## src/rtl/mem_arb_pkg.sv

```systemverilog
// -----------------------------------------------------------------------------
// mem_arb_pkg
// Shared types and default constants for the memory-port arbiter.
//   arb_state_e : arbiter FSM states (IDLE -> ISSUE -> WAIT -> IDLE)
//   owner_e     : which requester owns the current transaction
//   *_DEF       : default widths / starvation limit used as parameter defaults
//   STREAK_W    : width of the data-streak counter (holds STARVE_MAX up to 15)
// -----------------------------------------------------------------------------
package mem_arb_pkg;

  localparam int ADDR_W_DEF     = 32;
  localparam int DATA_W_DEF     = 32;
  localparam int STARVE_MAX_DEF = 4;
  localparam int STREAK_W       = 4;

  typedef enum logic [1:0] {
    IDLE  = 2'd0,
    ISSUE = 2'd1,
    WAIT  = 2'd2
  } arb_state_e;

  typedef enum logic {
    OWN_IF = 1'b0,
    OWN_D  = 1'b1
  } owner_e;

endpackage

```

## src/rtl/mem_arb_prio.sv

```systemverilog
// -----------------------------------------------------------------------------
// mem_arb_prio
// Priority selection between the fetch and data requesters, with a starvation
// guard for fetch.
//   clk, rst   : clock, synchronous active-high reset
//   if_req     : fetch request pending
//   d_req      : data request pending
//   gnt_stb    : a grant is being given this cycle (to owner_sel)
//   owner_sel  : requester that wins if a grant is given this cycle
//   streak     : consecutive data grants given while fetch was waiting
// Data normally wins a conflict; once the streak reaches STARVE_MAX, fetch
// wins the next conflict and the streak restarts.
// -----------------------------------------------------------------------------
module mem_arb_prio
  import mem_arb_pkg::*;
#(
  parameter int STARVE_MAX = STARVE_MAX_DEF
) (
  input  logic                clk,
  input  logic                rst,
  input  logic                if_req,
  input  logic                d_req,
  input  logic                gnt_stb,
  output owner_e              owner_sel,
  output logic [STREAK_W-1:0] streak
);

  localparam logic [STREAK_W-1:0] STREAK_MAX = STREAK_W'(STARVE_MAX);

  logic [STREAK_W-1:0] streak_q;
  logic [STREAK_W-1:0] streak_d;
  logic                fetch_starved;

  always_comb begin
    fetch_starved = (streak_q == STREAK_MAX);
    owner_sel     = OWN_IF;
    // Data wins unless fetch is also waiting and has been passed over too often.
    if (d_req && !(if_req && fetch_starved)) begin
      owner_sel = OWN_D;
    end
  end

  always_comb begin
    streak_d = streak_q;
    if (!if_req) begin
      // Fetch is not waiting, so there is no starvation to track.
      streak_d = '0;
    end else if (gnt_stb) begin
      if (owner_sel == OWN_IF) begin
        streak_d = '0;
      end else if (!fetch_starved) begin
        streak_d = streak_q + 1'b1;
      end
    end
  end

  always_ff @(posedge clk) begin
    if (rst) begin
      streak_q <= '0;
    end else begin
      streak_q <= streak_d;
    end
  end

  assign streak = streak_q;

endmodule

```

## src/rtl/mem_port_arbiter.sv

```systemverilog
// -----------------------------------------------------------------------------
// mem_port_arbiter
// Shares one single-port memory between an instruction-fetch port and a data
// port, with at most one transaction outstanding.
//   clk, rst          : clock, synchronous active-high reset
//   if_req/if_addr    : fetch request and address
//   if_gnt            : fetch request accepted (one-cycle pulse in IDLE)
//   if_rvalid/if_rdata: fetch response (rdata is 0 when rvalid is 0)
//   if_flush          : discard the in-flight fetch response
//   d_req/d_we/d_addr/d_wdata/d_be : data request and payload
//   d_gnt             : data request accepted
//   d_rvalid/d_rdata  : data response (read data or write ack)
//   mem_req/mem_we/mem_addr/mem_wdata/mem_be : memory request (held until ready)
//   mem_ready         : memory accepts the request
//   mem_rvalid/mem_rdata : memory response, one per accepted request
// Optional build macro MEM_ARB_PERF_EN adds three 32-bit wrapping counters:
//   perf_if_grants, perf_d_grants, perf_conflicts (IDLE cycles with both
//   requesters pending).
// Response data is forwarded combinationally from mem_rdata, so the minimum
// grant-to-response latency is 2 cycles and the peak rate is one transaction
// every 3 cycles.
// -----------------------------------------------------------------------------
module mem_port_arbiter
  import mem_arb_pkg::*;
#(
  parameter int ADDR_W     = ADDR_W_DEF,
  parameter int DATA_W     = DATA_W_DEF,
  parameter int STARVE_MAX = STARVE_MAX_DEF
) (
  input  logic                clk,
  input  logic                rst,
  input  logic                if_req,
  input  logic [ADDR_W-1:0]   if_addr,
  output logic                if_gnt,
  output logic                if_rvalid,
  output logic [DATA_W-1:0]   if_rdata,
  input  logic                if_flush,
  input  logic                d_req,
  input  logic                d_we,
  input  logic [ADDR_W-1:0]   d_addr,
  input  logic [DATA_W-1:0]   d_wdata,
  input  logic [DATA_W/8-1:0] d_be,
  output logic                d_gnt,
  output logic                d_rvalid,
  output logic [DATA_W-1:0]   d_rdata,
  output logic                mem_req,
  output logic                mem_we,
  output logic [ADDR_W-1:0]   mem_addr,
  output logic [DATA_W-1:0]   mem_wdata,
  output logic [DATA_W/8-1:0] mem_be,
  input  logic                mem_ready,
  input  logic                mem_rvalid,
  input  logic [DATA_W-1:0]   mem_rdata
`ifdef MEM_ARB_PERF_EN
  ,
  output logic [31:0]         perf_if_grants,
  output logic [31:0]         perf_d_grants,
  output logic [31:0]         perf_conflicts
`endif
);

  localparam int BE_W = DATA_W / 8;
  localparam logic [STREAK_W-1:0] STREAK_MAX = STREAK_W'(STARVE_MAX);

  arb_state_e          state_q, state_d;
  owner_e              owner_q, owner_d;
  logic [ADDR_W-1:0]   addr_q, addr_d;
  logic                we_q, we_d;
  logic [DATA_W-1:0]   wdata_q, wdata_d;
  logic [BE_W-1:0]     be_q, be_d;
  logic                kill_q, kill_d;

  logic                any_req;
  logic                grant;
  logic                flush_hit;
  owner_e              owner_sel;
  logic [STREAK_W-1:0] streak;

  assign any_req   = if_req | d_req;
  // A grant is only ever given from IDLE, so it can never coincide with a response.
  assign grant     = !rst && (state_q == IDLE) && any_req;
  assign flush_hit = if_flush && (owner_q == OWN_IF);

  mem_arb_prio #(
    .STARVE_MAX (STARVE_MAX)
  ) u_prio (
    .clk       (clk),
    .rst       (rst),
    .if_req    (if_req),
    .d_req     (d_req),
    .gnt_stb   (grant),
    .owner_sel (owner_sel),
    .streak    (streak)
  );

  // ---------------------------------------------------------------------------
  // State register
  // ---------------------------------------------------------------------------
  always_ff @(posedge clk) begin
    if (rst) begin
      state_q <= IDLE;
      owner_q <= OWN_IF;
      addr_q  <= '0;
      we_q    <= 1'b0;
      wdata_q <= '0;
      be_q    <= '0;
      kill_q  <= 1'b0;
    end else begin
      state_q <= state_d;
      owner_q <= owner_d;
      addr_q  <= addr_d;
      we_q    <= we_d;
      wdata_q <= wdata_d;
      be_q    <= be_d;
      kill_q  <= kill_d;
    end
  end

  // ---------------------------------------------------------------------------
  // Next-state and latch logic
  // ---------------------------------------------------------------------------
  always_comb begin
    state_d = state_q;
    owner_d = owner_q;
    addr_d  = addr_q;
    we_d    = we_q;
    wdata_d = wdata_q;
    be_d    = be_q;
    kill_d  = kill_q;
    case (state_q)
      IDLE: begin
        kill_d = 1'b0;
        if (any_req) begin
          state_d = ISSUE;
          owner_d = owner_sel;
          if (owner_sel == OWN_D) begin
            addr_d  = d_addr;
            we_d    = d_we;
            wdata_d = d_wdata;
            be_d    = d_be;
          end else begin
            // Fetch is always a full-word read.
            addr_d  = if_addr;
            we_d    = 1'b0;
            wdata_d = '0;
            be_d    = '1;
          end
        end
      end
      ISSUE: begin
        kill_d = kill_q | flush_hit;
        if (mem_ready) begin
          state_d = WAIT;
        end
      end
      WAIT: begin
        if (mem_rvalid) begin
          state_d = IDLE;
          kill_d  = 1'b0;
        end else begin
          kill_d = kill_q | flush_hit;
        end
      end
      default: begin
        state_d = IDLE;
        kill_d  = 1'b0;
      end
    endcase
  end

  // ---------------------------------------------------------------------------
  // Output logic; everything is held at 0 while rst is high.
  // ---------------------------------------------------------------------------
  always_comb begin
    if_gnt    = 1'b0;
    d_gnt     = 1'b0;
    if_rvalid = 1'b0;
    if_rdata  = '0;
    d_rvalid  = 1'b0;
    d_rdata   = '0;
    mem_req   = 1'b0;
    mem_we    = 1'b0;
    mem_addr  = '0;
    mem_wdata = '0;
    mem_be    = '0;
    if (!rst) begin
      case (state_q)
        IDLE: begin
          if (any_req) begin
            if_gnt = (owner_sel == OWN_IF);
            d_gnt  = (owner_sel == OWN_D);
          end
        end
        ISSUE: begin
          mem_req   = 1'b1;
          mem_we    = we_q;
          mem_addr  = addr_q;
          mem_wdata = wdata_q;
          mem_be    = be_q;
        end
        WAIT: begin
          if (mem_rvalid) begin
            if (owner_q == OWN_D) begin
              d_rvalid = 1'b1;
              d_rdata  = mem_rdata;
            end else if (!kill_q && !if_flush) begin
              // A flush in the response cycle itself also drops the response.
              if_rvalid = 1'b1;
              if_rdata  = mem_rdata;
            end
          end
        end
        default: begin
        end
      endcase
    end
  end

  // The streak can never pass the starvation limit.
  always_ff @(posedge clk) begin
    if (!rst) begin
      assert (streak <= STREAK_MAX);
    end
  end

`ifdef MEM_ARB_PERF_EN
  logic [31:0] perf_if_grants_q, perf_if_grants_d;
  logic [31:0] perf_d_grants_q, perf_d_grants_d;
  logic [31:0] perf_conflicts_q, perf_conflicts_d;

  always_comb begin
    perf_if_grants_d = perf_if_grants_q + 32'(grant && (owner_sel == OWN_IF));
    perf_d_grants_d  = perf_d_grants_q + 32'(grant && (owner_sel == OWN_D));
    perf_conflicts_d = perf_conflicts_q + 32'(grant && if_req && d_req);
  end

  always_ff @(posedge clk) begin
    if (rst) begin
      perf_if_grants_q <= '0;
      perf_d_grants_q  <= '0;
      perf_conflicts_q <= '0;
    end else begin
      perf_if_grants_q <= perf_if_grants_d;
      perf_d_grants_q  <= perf_d_grants_d;
      perf_conflicts_q <= perf_conflicts_d;
    end
  end

  assign perf_if_grants = perf_if_grants_q;
  assign perf_d_grants  = perf_d_grants_q;
  assign perf_conflicts = perf_conflicts_q;
`endif

endmodule

```

## config.mk

```make
export PLATFORM = asap7
export DESIGN_NAME = mem_port_arbiter
export DESIGN_NICKNAME = d
export VERILOG_FILES = /design/src/rtl/mem_arb_pkg.sv /design/src/rtl/mem_arb_prio.sv /design/src/rtl/mem_port_arbiter.sv
export SDC_FILE = /design/constraint.sdc
export NUM_CORES = 1
export LEC_CHECK = 0
export BUFFER_PORTS_ARGS = -buffer_cell BUFx2_ASAP7_75t_R
export CORE_UTILIZATION = 49
export CORNER = TC
export DETAILED_ROUTE_END_ITERATION = 10
export PLACE_DENSITY = 0.87
export SLEW_MARGIN = 20
export SYNTH_ARGS = -nofsm -noshare
export SYNTH_HDL_FRONTEND = slang
export SYNTH_SLANG_ARGS = --single-unit
```

## constraint.sdc

```tcl
# times in ps, capacitances in fF
create_clock -name clk -period 380 [get_ports clk]
set_input_delay 19 -clock clk [delete_from_list [all_inputs] [get_ports clk]]
set_output_delay 19 -clock clk [all_outputs]
set_load 2 [all_outputs]
```

# After elaboration in Yosys (flattened, before gate mapping)

Index checks and enable logic that the tools add are counted.

Register bits after elaboration: 77
Output and inout bits: 138
Word-level logic and storage cells: 83

Reductions and logical operators: 15
Bitwise logic cells: 5
Mux-type cells: 47
$add $sub $neg: 1
Equality and inequality tests: 7

Operator list:

| operator                                                              | count |
|---|---|
| 32-bit 2-to-1 mux                                                     | 15 |
| 1-bit 2-to-1 mux                                                      | 22 |
| 4-bit 2-to-1 mux                                                      | 5 |
| 2-bit != test, second input constant                                  | 4 |
| 1-bit logical AND                                                     | 6 |
| 2-bit 2-to-1 mux                                                      | 3 |
| 2-bit case mux with 3 select lines                                    | 1 |
| 4-bit by 1-bit adder with 4-bit output, second input constant         | 1 |
| 4-bit by 3-bit equality test with 1-bit output, second input constant | 1 |
| 1-bit zero test                                                       | 4 |
| 2-bit AND reduction                                                   | 2 |
| 1-bit inverter                                                        | 3 |
| 3-bit AND reduction                                                   | 1 |
| 2-bit by 1-bit equality test with 1-bit output, second input constant | 1 |
| 2-bit equality test, second input constant                            | 1 |
| 2-bit zero test                                                       | 1 |
| 1-bit OR                                                              | 2 |
| 1-bit case mux with 2 select lines                                    | 1 |
| 2-bit OR reduction                                                    | 1 |

# Longest topological paths before layout

Gate-level depths: netlist of run 1.

Depth in word-level cells: 9
Depth in mapped cells: 5
Mapped depth without buffers: 4

# By module

Synthesis of run 1 repeated with hierarchy kept, for this count alone.

Cells, all modules: 516
Area, all modules: 62.577 um^2

By module, submodules not included:

| module           | sequential area each (um^2) | cells an instance | times used | area an instance (um^2) |
|---|---|---|---|---|
| mem_port_arbiter | 21.287                      | 487               | 1          | 59.064 |
| mem_arb_prio     | 1.166                       | 29                | 1          | 3.514 |

# Least setup slack after synthesis of run 1

OpenSTA, ideal clock, no wires.

Kind: flip-flop to flip-flop
From: register u_prio.streak_q[0] (netlist: u_prio.streak[0])
To: register addr_q[0]
Path slack: 131.2 ps
Stages on the path, launching flop included: 6
Data arrival time: 228.6 ps
Data required time: 359.9 ps
Cell sequence: DFFHQNx1 > NAND2x2 > OR4x2 > NAND3x2 > BUFx6f > OA211x2

Cells in the longest elaborated chain, start to end: 6

RTL lines:

| item                                           | RTL line                | source |
|---|---|---|
| start, declared                                | mem_arb_prio.sv:30      | `logic [STREAK_W-1:0] streak_q;` |
| start signal, assigned                         | mem_arb_prio.sv:61      | `streak_q <= streak_d;` |
| 4-bit by 3-bit equality test with 1-bit output | mem_arb_prio.sv:35      | `fetch_starved = (streak_q == STREAK_MAX);` |
| 1-bit logical AND                              | mem_arb_prio.sv:38      | `if (d_req && !(if_req && fetch_starved)) begin` |
| 1-bit zero test                                | mem_arb_prio.sv:38      |  |
| 1-bit logical AND                              | mem_arb_prio.sv:38      |  |
| 1-bit 2-to-1 mux                               | mem_arb_prio.sv:38      |  |
| 32-bit 2-to-1 mux                              | mem_port_arbiter.sv:136 | `if (owner_sel == OWN_D) begin` |
| end signal, assigned                           | mem_port_arbiter.sv:111 | `addr_q <= addr_d;` |
| end, declared                                  | mem_port_arbiter.sv:67  | `logic [ADDR_W-1:0] addr_q, addr_d;` |

Every way passes these cells.
A chain may end at the register's enable or synchronous reset.

# Final worst setup path of run 1

From: register state_q[1]
To: output if_rdata[17]

Cells in the longest elaborated chain, start to end: 3

RTL lines:

| item                   | RTL line                | source |
|---|---|---|
| start, declared        | mem_port_arbiter.sv:65  | `arb_state_e state_q, state_d;` |
| start signal, assigned | mem_port_arbiter.sv:109 | `state_q <= state_d;` |
| 2-bit equality test    | mem_port_arbiter.sv:187 | `case (state_q)` |
| 32-bit 2-to-1 mux      | mem_port_arbiter.sv:187 |  |
| 32-bit 2-to-1 mux      | mem_port_arbiter.sv:186 | `if (!rst) begin` |
| end, declared          | mem_port_arbiter.sv:36  | `output logic [DATA_W-1:0] if_rdata,` |

Every way passes these cells.

==> results of run 1 <==
## kinds of logic after synthesis
logic type      after synthesis
xor+xnor                      2
flops                        77
buf+inv                      90
compound gates              114
simple gates                194
## final timing paths
check / to / cells past startpoint / slack, ps / startpoint
setup reg to reg: addr_q[13] / 4 / 83 / u_prio.streak[0]
setup / recovery: if_rdata[17] / 5 / 16 / state_q[1]
hold reg to reg: wdata_q[25] / 2 / 71 / wdata_q[25]
hold / removal: addr_q[18] / 3 / 3 / d_addr[18]
## sequential cells by signal (all words and copies together) (netlist names)
name,flops
owner_q,1
addr_q,32
we_q,1
wdata_q,32
state_q,2
kill_q,1
be_q,4
u_prio.streak,4
## critical path, stage by stage, from the launching register on
cell	delay, ps
DFFHQNx1	73
INVx1	21
AND4x2	41
AND4x1	84
AND2x2	39
BUFx2	22
## layer usage
metal / up-vias / part of all wire (%) / GRT usage (%)
M7: - / 0 / 0
M6: 0 / 0 / 0
M5: 2 / 7.1 / 5.02
M4: 164 / 16 / 6.67
M3: 593 / 46 / 25.0
M2: 3159 / 31 / 26.3
M1: 2380 / - / -
## power by group
group          internal, mW  leakage [nW]  switching [mW]
Combinational        0.0751          65.2          0.0732
Sequential            0.268          17.3          0.0183
Clock                 0.112          3.03          0.0824
Total                 0.455          85.6           0.174
## stage by stage
stage	util, %	hold WS [ps]
2_1_floorplan	-	26.0
3_3_place_gp	66.8	42.7
3_5_place_dp	66.8	43.0
4_1_cts	75.1	1.54
5_1_grt	75.7	0.0103
6_report	75.7	3.42
## synthesized netlist by cell type
cell,n
AOI21x1,33
AND2x2,26
INVx1,44
BUFx6f,6
AND2x4,11
OA211x2,39
OA21x2,4
XNOR2x2,2
AND4x2,2
INVx2,1
AO32x1,34
OAI21x1,1
BUFx12f,1
OA31x2,1
AND3x1,35
NAND3x2,1
NAND2x2,1
AO221x1,1
NAND2x1,8
OR4x2,1
OR3x1,35
NOR2x1,71
BUFx3,3
AOI211x1,1
AND4x1,3
BUFx2,35
DFFHQNx1,77
## repair_timing
item / in CTS / in global routing
endpoints found under the setup margin: 0 / 15
hold endpoints to repair: 72 / 8
resized for setup: 0 / 0
hold buffers: 106 / 8
setup buffers: 0 / 0
## cell usage in the layout (no fill, tap or decap), types with 2 or more instances in the layout
cell and instances:
BUFx2 391, BUFx24 2, DFFHQNx1 77, OA21x2 4
AND4x2 2, XNOR2x2 2, OA211x2 39, AOI21x1 33
BUFx3 4, AO32x1 34, BUFx4 9, BUFx10 2
AND4x1 4, AND3x1 35, INVx1 44, AND2x4 11
NOR2x1 71, OR3x1 35, NAND2x1 8, AND2x2 26
## layout make-up
type / instances / share of cell area [%]
multi-input combinational: 311 / 35.4
timing repair buffer: 397 / 32.4
sequential: 77 / 24.9
tap: 80 / 2.59
clock buffer: 13 / 2.35
inverter: 45 / 2.20
clock inverter: 1 / 0.0810
==> flow_summary.toml, run 1 <==
[routing]
dr.pass1.iters = 4
viasPerCell = 6.82
vias = 6298
drtIter0Drc = 115
m2_length_um = 596
detail-route-antenna-nets = 0
m3_wirelength_um = 868
wl_m4_um = 298
drt-total-wl_mm = 1.90
drc = 0
wl_per_cell_um = 2.06

[synthesis]
synth_xor_area_share_pct = 0.533
netlist.area_leader.share_pct = 37.3
avgSynthCellArea_sq_um = 0.126
synth_seq_cells = 77
synth_top_area_cell = "DFFHQNx1"
synthAdderAreaFrac_pct = 0
syn_inst = 477
synth_area_leaders = "DFFHQNx1, NOR2x1, OA211x2"
synth_compound_area_share_pct = 22.3
syn-cell-area_sq_um = 60.1
ys_seq_area_share_pct = 37.3
synth_comb_area_leader = "simple AND/OR/NAND/NOR gates"
yosysUniqueCellTypes = 27
synth-simple-area-share_pct = 29.9
syn_nets = 617
yosysWarnings = 1

[setup_path]
cp-end-kind = "primary output"
critPathRequiredTime_ps = 361
timing_worst_setup_path_type = "reg -> out"
cp.arrival_ps = 345
crit_fanout = 16
start_kind = "flop"

[clock_tree]
cts_tree = "built"
clk_latency_ps = 62
clk_pin_slew_worst_paths_ps = 24
clockBufferDepth = 2
ctsHtreeMaxLevel = 3
numCtsBuffers = 9
cts_root_buffer = "BUFx4"
clock_sinks = 77

[placement]
hpwl_mm = 1.27
dpl_worst_slack_ps = 83.2
gp_congestion = 0.566
placedCellCount = 795
postPlaceCellArea_sq_um = 79.4
numPortBuffers = 277

[finish]
area_growth_pct = 49.7
finalNetCount = 981
fillCellCount = 508
post-route-cell-area_sq_um = 90.0
drive_gt1_share_pct = 59.2
seq_area_sq_um = 22.5
multiInputGateArea_sq_um = 31.9
final_cells = 924
insertedDiodeCount = 0

[floorplan]
core-area_sq_um = 119
dieHeight_um = 13.1
dieArea_sq_um = 171
die_w_um = 13.1
start_util_pct = 50.6
io-pin-count = 278
rows = 40

[global_routing]
grt.overflow.total = 0
grt_pass1_vias = 6024
grt_pass1_wl_mm = 2.83
grt_max_degree = 71
grt_use_total_pct = 12.8

[timing]
hold_viol = 0
setup_viol = 0
layout_min_cycle_time_ps = 364
worst_slew_pin_slew_ps = 227
slew_violations = 0
max_freq_mhz = 2750
rsz0062_at_grt = "false"
skew_ps = 4.22
final.period_utilization_pct = 95.8
tns_ps = 0
final.setup.worst_slack_ps = 15.8
slew-limit-headroom_pct = 29.2

[power]
powerDensity_mw_per_mm2 = 6990
vdd_drop_max_uv = 3520
p_total_mw = 0.629
p_leak_nw = 85.6

[worst_hold_path]
worst_hold_path_type = "in -> reg"

[run_status]
outcome = "complete, no violations"

[flow_run]
maxCapViolCount = 0
Power figures use the tool's default switching activity.
==> run 2, diff against run 1 <==
Settings changed: CORE_UTILIZATION 49 to 50, CTS_BUF_LIST from default to BUFx8_ASAP7_75t_R, PLACE_DENSITY 0.87 to 0.89, RECOVER_POWER from default to 100.
==> run 2 against run 1 <==
  * Clock skew fell by 1.8 ps
  * Global-route usage is 0.47 points lower
  * Largest power group unchanged
  * Die area decreased by 1.7%
  * First-iteration DRC count down 34%
==> flow_summary.toml, run 2 (synthesis gave the netlist of run 1 again) <==
[routing]
detail-route-antenna-nets = 0
drt-total-wl_mm = 1.78
drc = 0
vias = 6021
viasPerCell = 6.81
wl_per_cell_um = 2.02
dr.pass1.iters = 4
drtIter0Drc = 76

[timing]
max_freq_mhz = 2650
skew_ps = 2.43
layout_min_cycle_time_ps = 377
hold_viol = 0
tns_ps = 0
final.setup.worst_slack_ps = 2.76
slew-limit-headroom_pct = 13.4
rsz0062_at_grt = "false"
worst_slew_pin_slew_ps = 277
slew_violations = 0
final.period_utilization_pct = 99.3
holdWs_ps = 1.46
setup_viol = 0

[worst_hold_path]
min_from = "d_wdata[5]"
whs_path_depth = 3
worst_hold_path_type = "in -> reg"
whs_endpoint = "wdata_q[5]"

[run_status]
outcome = "complete, no violations"

[setup_path]
timing_worst_setup_path_type = "reg -> out"
rrSetupSlack_ps = 32
cp.arrival_ps = 358
start_kind = "flop"
cp_cell_sequence = "INVx1 -> OR3x1 -> BUFx6f -> NOR2x1 -> BUFx2"
path_delay_family = "buffers and inverters"
critPathRequiredTime_ps = 361
cp-end-kind = "primary output"
r2r-end = "addr_q[13]"
crit_path_max_incr_delay_ps = 68
r2r_cells = 4
crit-reg2reg-launch = "u_prio.streak[0]"
cpMaxStageDelayCell = "DFFHQNx1"
path_buf_inv = 3
crit_fanout = 70

[finish]
finalNetCount = 939
seq_area_sq_um = 22.5
insertedDiodeCount = 0
mostFrequentLayoutCells = "BUFx2, DFFHQNx1, NOR2x1"
final_common_cell = "BUFx2"
fin_util_pct = 73.4
multiInputGateArea_sq_um = 31.5
fillCellCount = 538
reg_top3 = "addr_q: 32 flops, wdata_q: 32 flops"
area_growth_pct = 43.8
drive_gt1_share_pct = 57.1

[power]
vdd_drop_max_uv = 3820
p_leak_nw = 81.9
powerDensity_mw_per_mm2 = 7000
p_comb_share_pct = 23.1
switching_share_pct = 29.5
p_total_mw = 0.605
p_int_mw = 0.427
p_seq_share_pct = 47.7
switchingPower_mw = 0.179
pwr-share-clk_pct = 29.3

[floorplan]
dieArea_sq_um = 168
core-area_sq_um = 118
rows = 40
start_util_pct = 51.1
dieHeight_um = 13.0
die_w_um = 13.0
io-pin-count = 278

[flow_run]
maxCapViolCount = 0

[clock_tree]
cts_tree = "built"
cts_setup_buffers = 0
cts_root_buffer = "BUFx8"
clockBufferDepth = 2
hold_buffers = 69
clk_latency_ps = 52
cts_resized = 0
clk_pin_slew_worst_paths_ps = 18
numCtsBuffers = 9
clock_sinks = 77
ctsHtreeMaxLevel = 3

[global_routing]
grt_pass1_vias = 5866
grt_pass1_wl_mm = 2.75
grt_use_total_pct = 12.3
grt.overflow.total = 0
grt_max_degree = 71

[placement]
dpl_worst_slack_ps = 82.0
hpwl_mm = 1.25
numPortBuffers = 277
gp_congestion = 0.561
==> run 2: worst max-delay path by stage <==
stage                           startpoint            end  slack, ps  cells past startpoint
after floorplan           u_prio.streak[0]      addr_q[0]        131                      5
after global placement    u_prio.streak[0]      addr_q[5]         90                      4
after detailed placement        state_q[1]   if_rdata[20]         82                      5
after CTS                       state_q[1]   if_rdata[20]         23                      5
after global routing            state_q[1]   if_rdata[14]         13                      5
final                           state_q[1]  mem_wdata[18]          3                      5
==> run 2: power by group through the flow <==
stage               Sequential, mW  Combinational (mW)  Clock [mW]
floorplan                    0.295              0.0922           0
global placement             0.296               0.124           0
detailed placement           0.296               0.126           0
CTS                          0.289               0.138       0.178
global route                 0.289               0.145       0.187
finish                       0.289               0.140       0.177
==> run 2: final cells by class <==
type	count	area share, %
clock buffer	9	1.82
clock inverter	7	0.590
inverter	45	2.29
multi-input combinational	310	36.4
sequential	77	26.0
tap	80	2.70
timing repair buffer	356	30.2
==> run 2: per-stage QoR <==
step,instance area (sq um),std cells
after detailed placement,79.4,795
after global routing,86.5,884
final,86.5,884
after CTS,86.5,880
after global placement,79.4,795
after floorplan,60.1,477
==> run 2: routing by layer <==
layer,track usage [%],wire (um),vias up
M7,0,0,-
M6,0,0,0
M5,5.34,144,0
M4,6.68,304,164
M3,23.0,781,597
M2,26.2,551,2964
M1,-,-,2296
==> run 2: worst register-to-register path, stage delays in order, from the launching register on <==
cell and delay (ps):
DFFHQNx1 75, NAND2x2 17, OR4x2 55, NAND3x1 115, OA211x2 72
==> run 3, diff against run 2 <==
Settings changed: CORE_MARGIN from default to 1.2.
==> run 3 against run 2 <==
  * Flip-flop and latch count stayed put
  * Cell area is 0.15% lower
  * Critical path depth stayed put
  * Via count is 0.78% higher
  * Core utilization is 0.11 points lower
  * Worst hold slack better by 1.4 ps
  * Setup slack better by 17 ps
  * Die area is 6.3% higher
  * Clock power is 5% higher
==> flow_summary.toml, run 3 (synthesis gave the netlist of run 1 again) <==
[run_status]
outcome = "complete, no violations"

[clock_tree]
ctsHtreeMaxLevel = 3
cts_tree = "built"
clock_sinks = 77
hold_buffers = 69
cts_root_buffer = "BUFx8"
clk_latency_ps = 52
clk_pin_slew_worst_paths_ps = 16
numCtsBuffers = 9
cts_resized = 0
clockBufferDepth = 2
cts_setup_buffers = 0

[setup_path]
start_kind = "flop"
cp.arrival_ps = 341
critPathRequiredTime_ps = 361
crit_fanout = 33
cp-end-kind = "primary output"
timing_worst_setup_path_type = "reg -> out"

[routing]
wl_per_cell_um = 2.07
viasPerCell = 6.90
drc = 0
detail-route-antenna-nets = 0
drt-total-wl_mm = 1.82
wl_m4_um = 283
m3_wirelength_um = 840
dr.pass1.iters = 4
drtIter0Drc = 133
m2_length_um = 561
vias = 6068

[finish]
drive_gt1_share_pct = 56.8
final_common_cell = "BUFx2"
reg_top3 = "addr_q: 32 flops, wdata_q: 32 flops"
mostFrequentLayoutCells = "BUFx2, DFFHQNx1, NOR2x1"
insertedDiodeCount = 0
finalNetCount = 935
fin_util_pct = 73.3
area_growth_pct = 43.6

[floorplan]
dieArea_sq_um = 179
start_util_pct = 51.1
die_w_um = 13.4
core-area_sq_um = 118
rows = 40
io-pin-count = 278
dieHeight_um = 13.4

[timing]
worst_slew_pin_slew_ps = 248
hold_viol = 0
slew-limit-headroom_pct = 22.5
max_freq_mhz = 2780
setup_viol = 0
slew_violations = 0
rsz0062_at_grt = "false"
layout_min_cycle_time_ps = 360
tns_ps = 0
skew_ps = 2.61
final.period_utilization_pct = 94.7

[placement]
numPortBuffers = 277
gp_congestion = 0.547
hpwl_mm = 1.31

[global_routing]
grt.overflow.total = 0
grt_use_total_pct = 11.9
grt_pass1_vias = 5789
grt_max_degree = 71
grt_pass1_wl_mm = 2.82

[power]
p_seq_share_pct = 47.0
switching_share_pct = 28.2
p_leak_nw = 81.9
p_comb_share_pct = 22.7
vdd_drop_max_uv = 3760
powerDensity_mw_per_mm2 = 7110
pwr-share-clk_pct = 30.3
p_int_mw = 0.441
switchingPower_mw = 0.173

[worst_hold_path]
worst_hold_path_type = "in -> reg"

[flow_run]
maxCapViolCount = 0
==> run 3: final timing paths <==
path | startpoint | to | slack, ps | cells past startpoint
min reg2reg | kill_q | kill_q | 71 | 2
min | d_wdata[12] | wdata_q[12] | 3 | 3
max | state_q[1] | if_rdata[9] | 20 | 5
max reg2reg | u_prio.streak[0] | addr_q[23] | 38 | 4
==> run 3: power by group through the flow <==
stage	Clock (mW)	Combinational [mW]	Sequential, mW
floorplan	0	0.0922	0.295
detailed placement	0	0.126	0.296
finish	0.186	0.139	0.289
global placement	0	0.124	0.295
global route	0.194	0.145	0.290
CTS	0.188	0.138	0.289
==> run 3: final cells by class <==
class / count / area (sq um)
Clock buffer: 11 / 1.92
Clock inverter: 4 / 0.277
Fill cell: 506 / 31.4
Inverter: 45 / 1.98
Multi-Input combinational cell: 310 / 31.6
Sequential cell: 77 / 22.5
Tap cell: 80 / 2.33
Timing Repair Buffer: 352 / 25.9
==> run 3: metrics by stage <==
step                      hold slack [ps]  cells  power [mW]  worst slack, ps  area (sq um)
final                                2.82    879       0.614             20.0          86.4
after global routing                0.873    879       0.629             10.8          86.4
after CTS                            1.98    879       0.615             24.8          86.6
after detailed placement             42.9    795       0.422             83.0          79.4
after global placement               42.7    795       0.420             91.8          79.4
after floorplan                      26.0    477       0.387              131          60.1
==> run 3: worst max-delay path, stage by stage (launching register included) <==
cell	delay (ps)
DFFHQNx1	69
INVx1	20
AND4x2	38
AND4x2	86
AND2x2	41
BUFx2	22
==> run 3: routing by layer <==
metal  vias up  part of all wire (%)  global-route usage (%)
M1        2287                     -                       -
M2        3024                    31                    23.5
M3         586                    46                    23.6
M4         168                    16                    6.81
M5           3                   7.4                    4.64
M6           0                     0                       0
M7           -                     0                       0
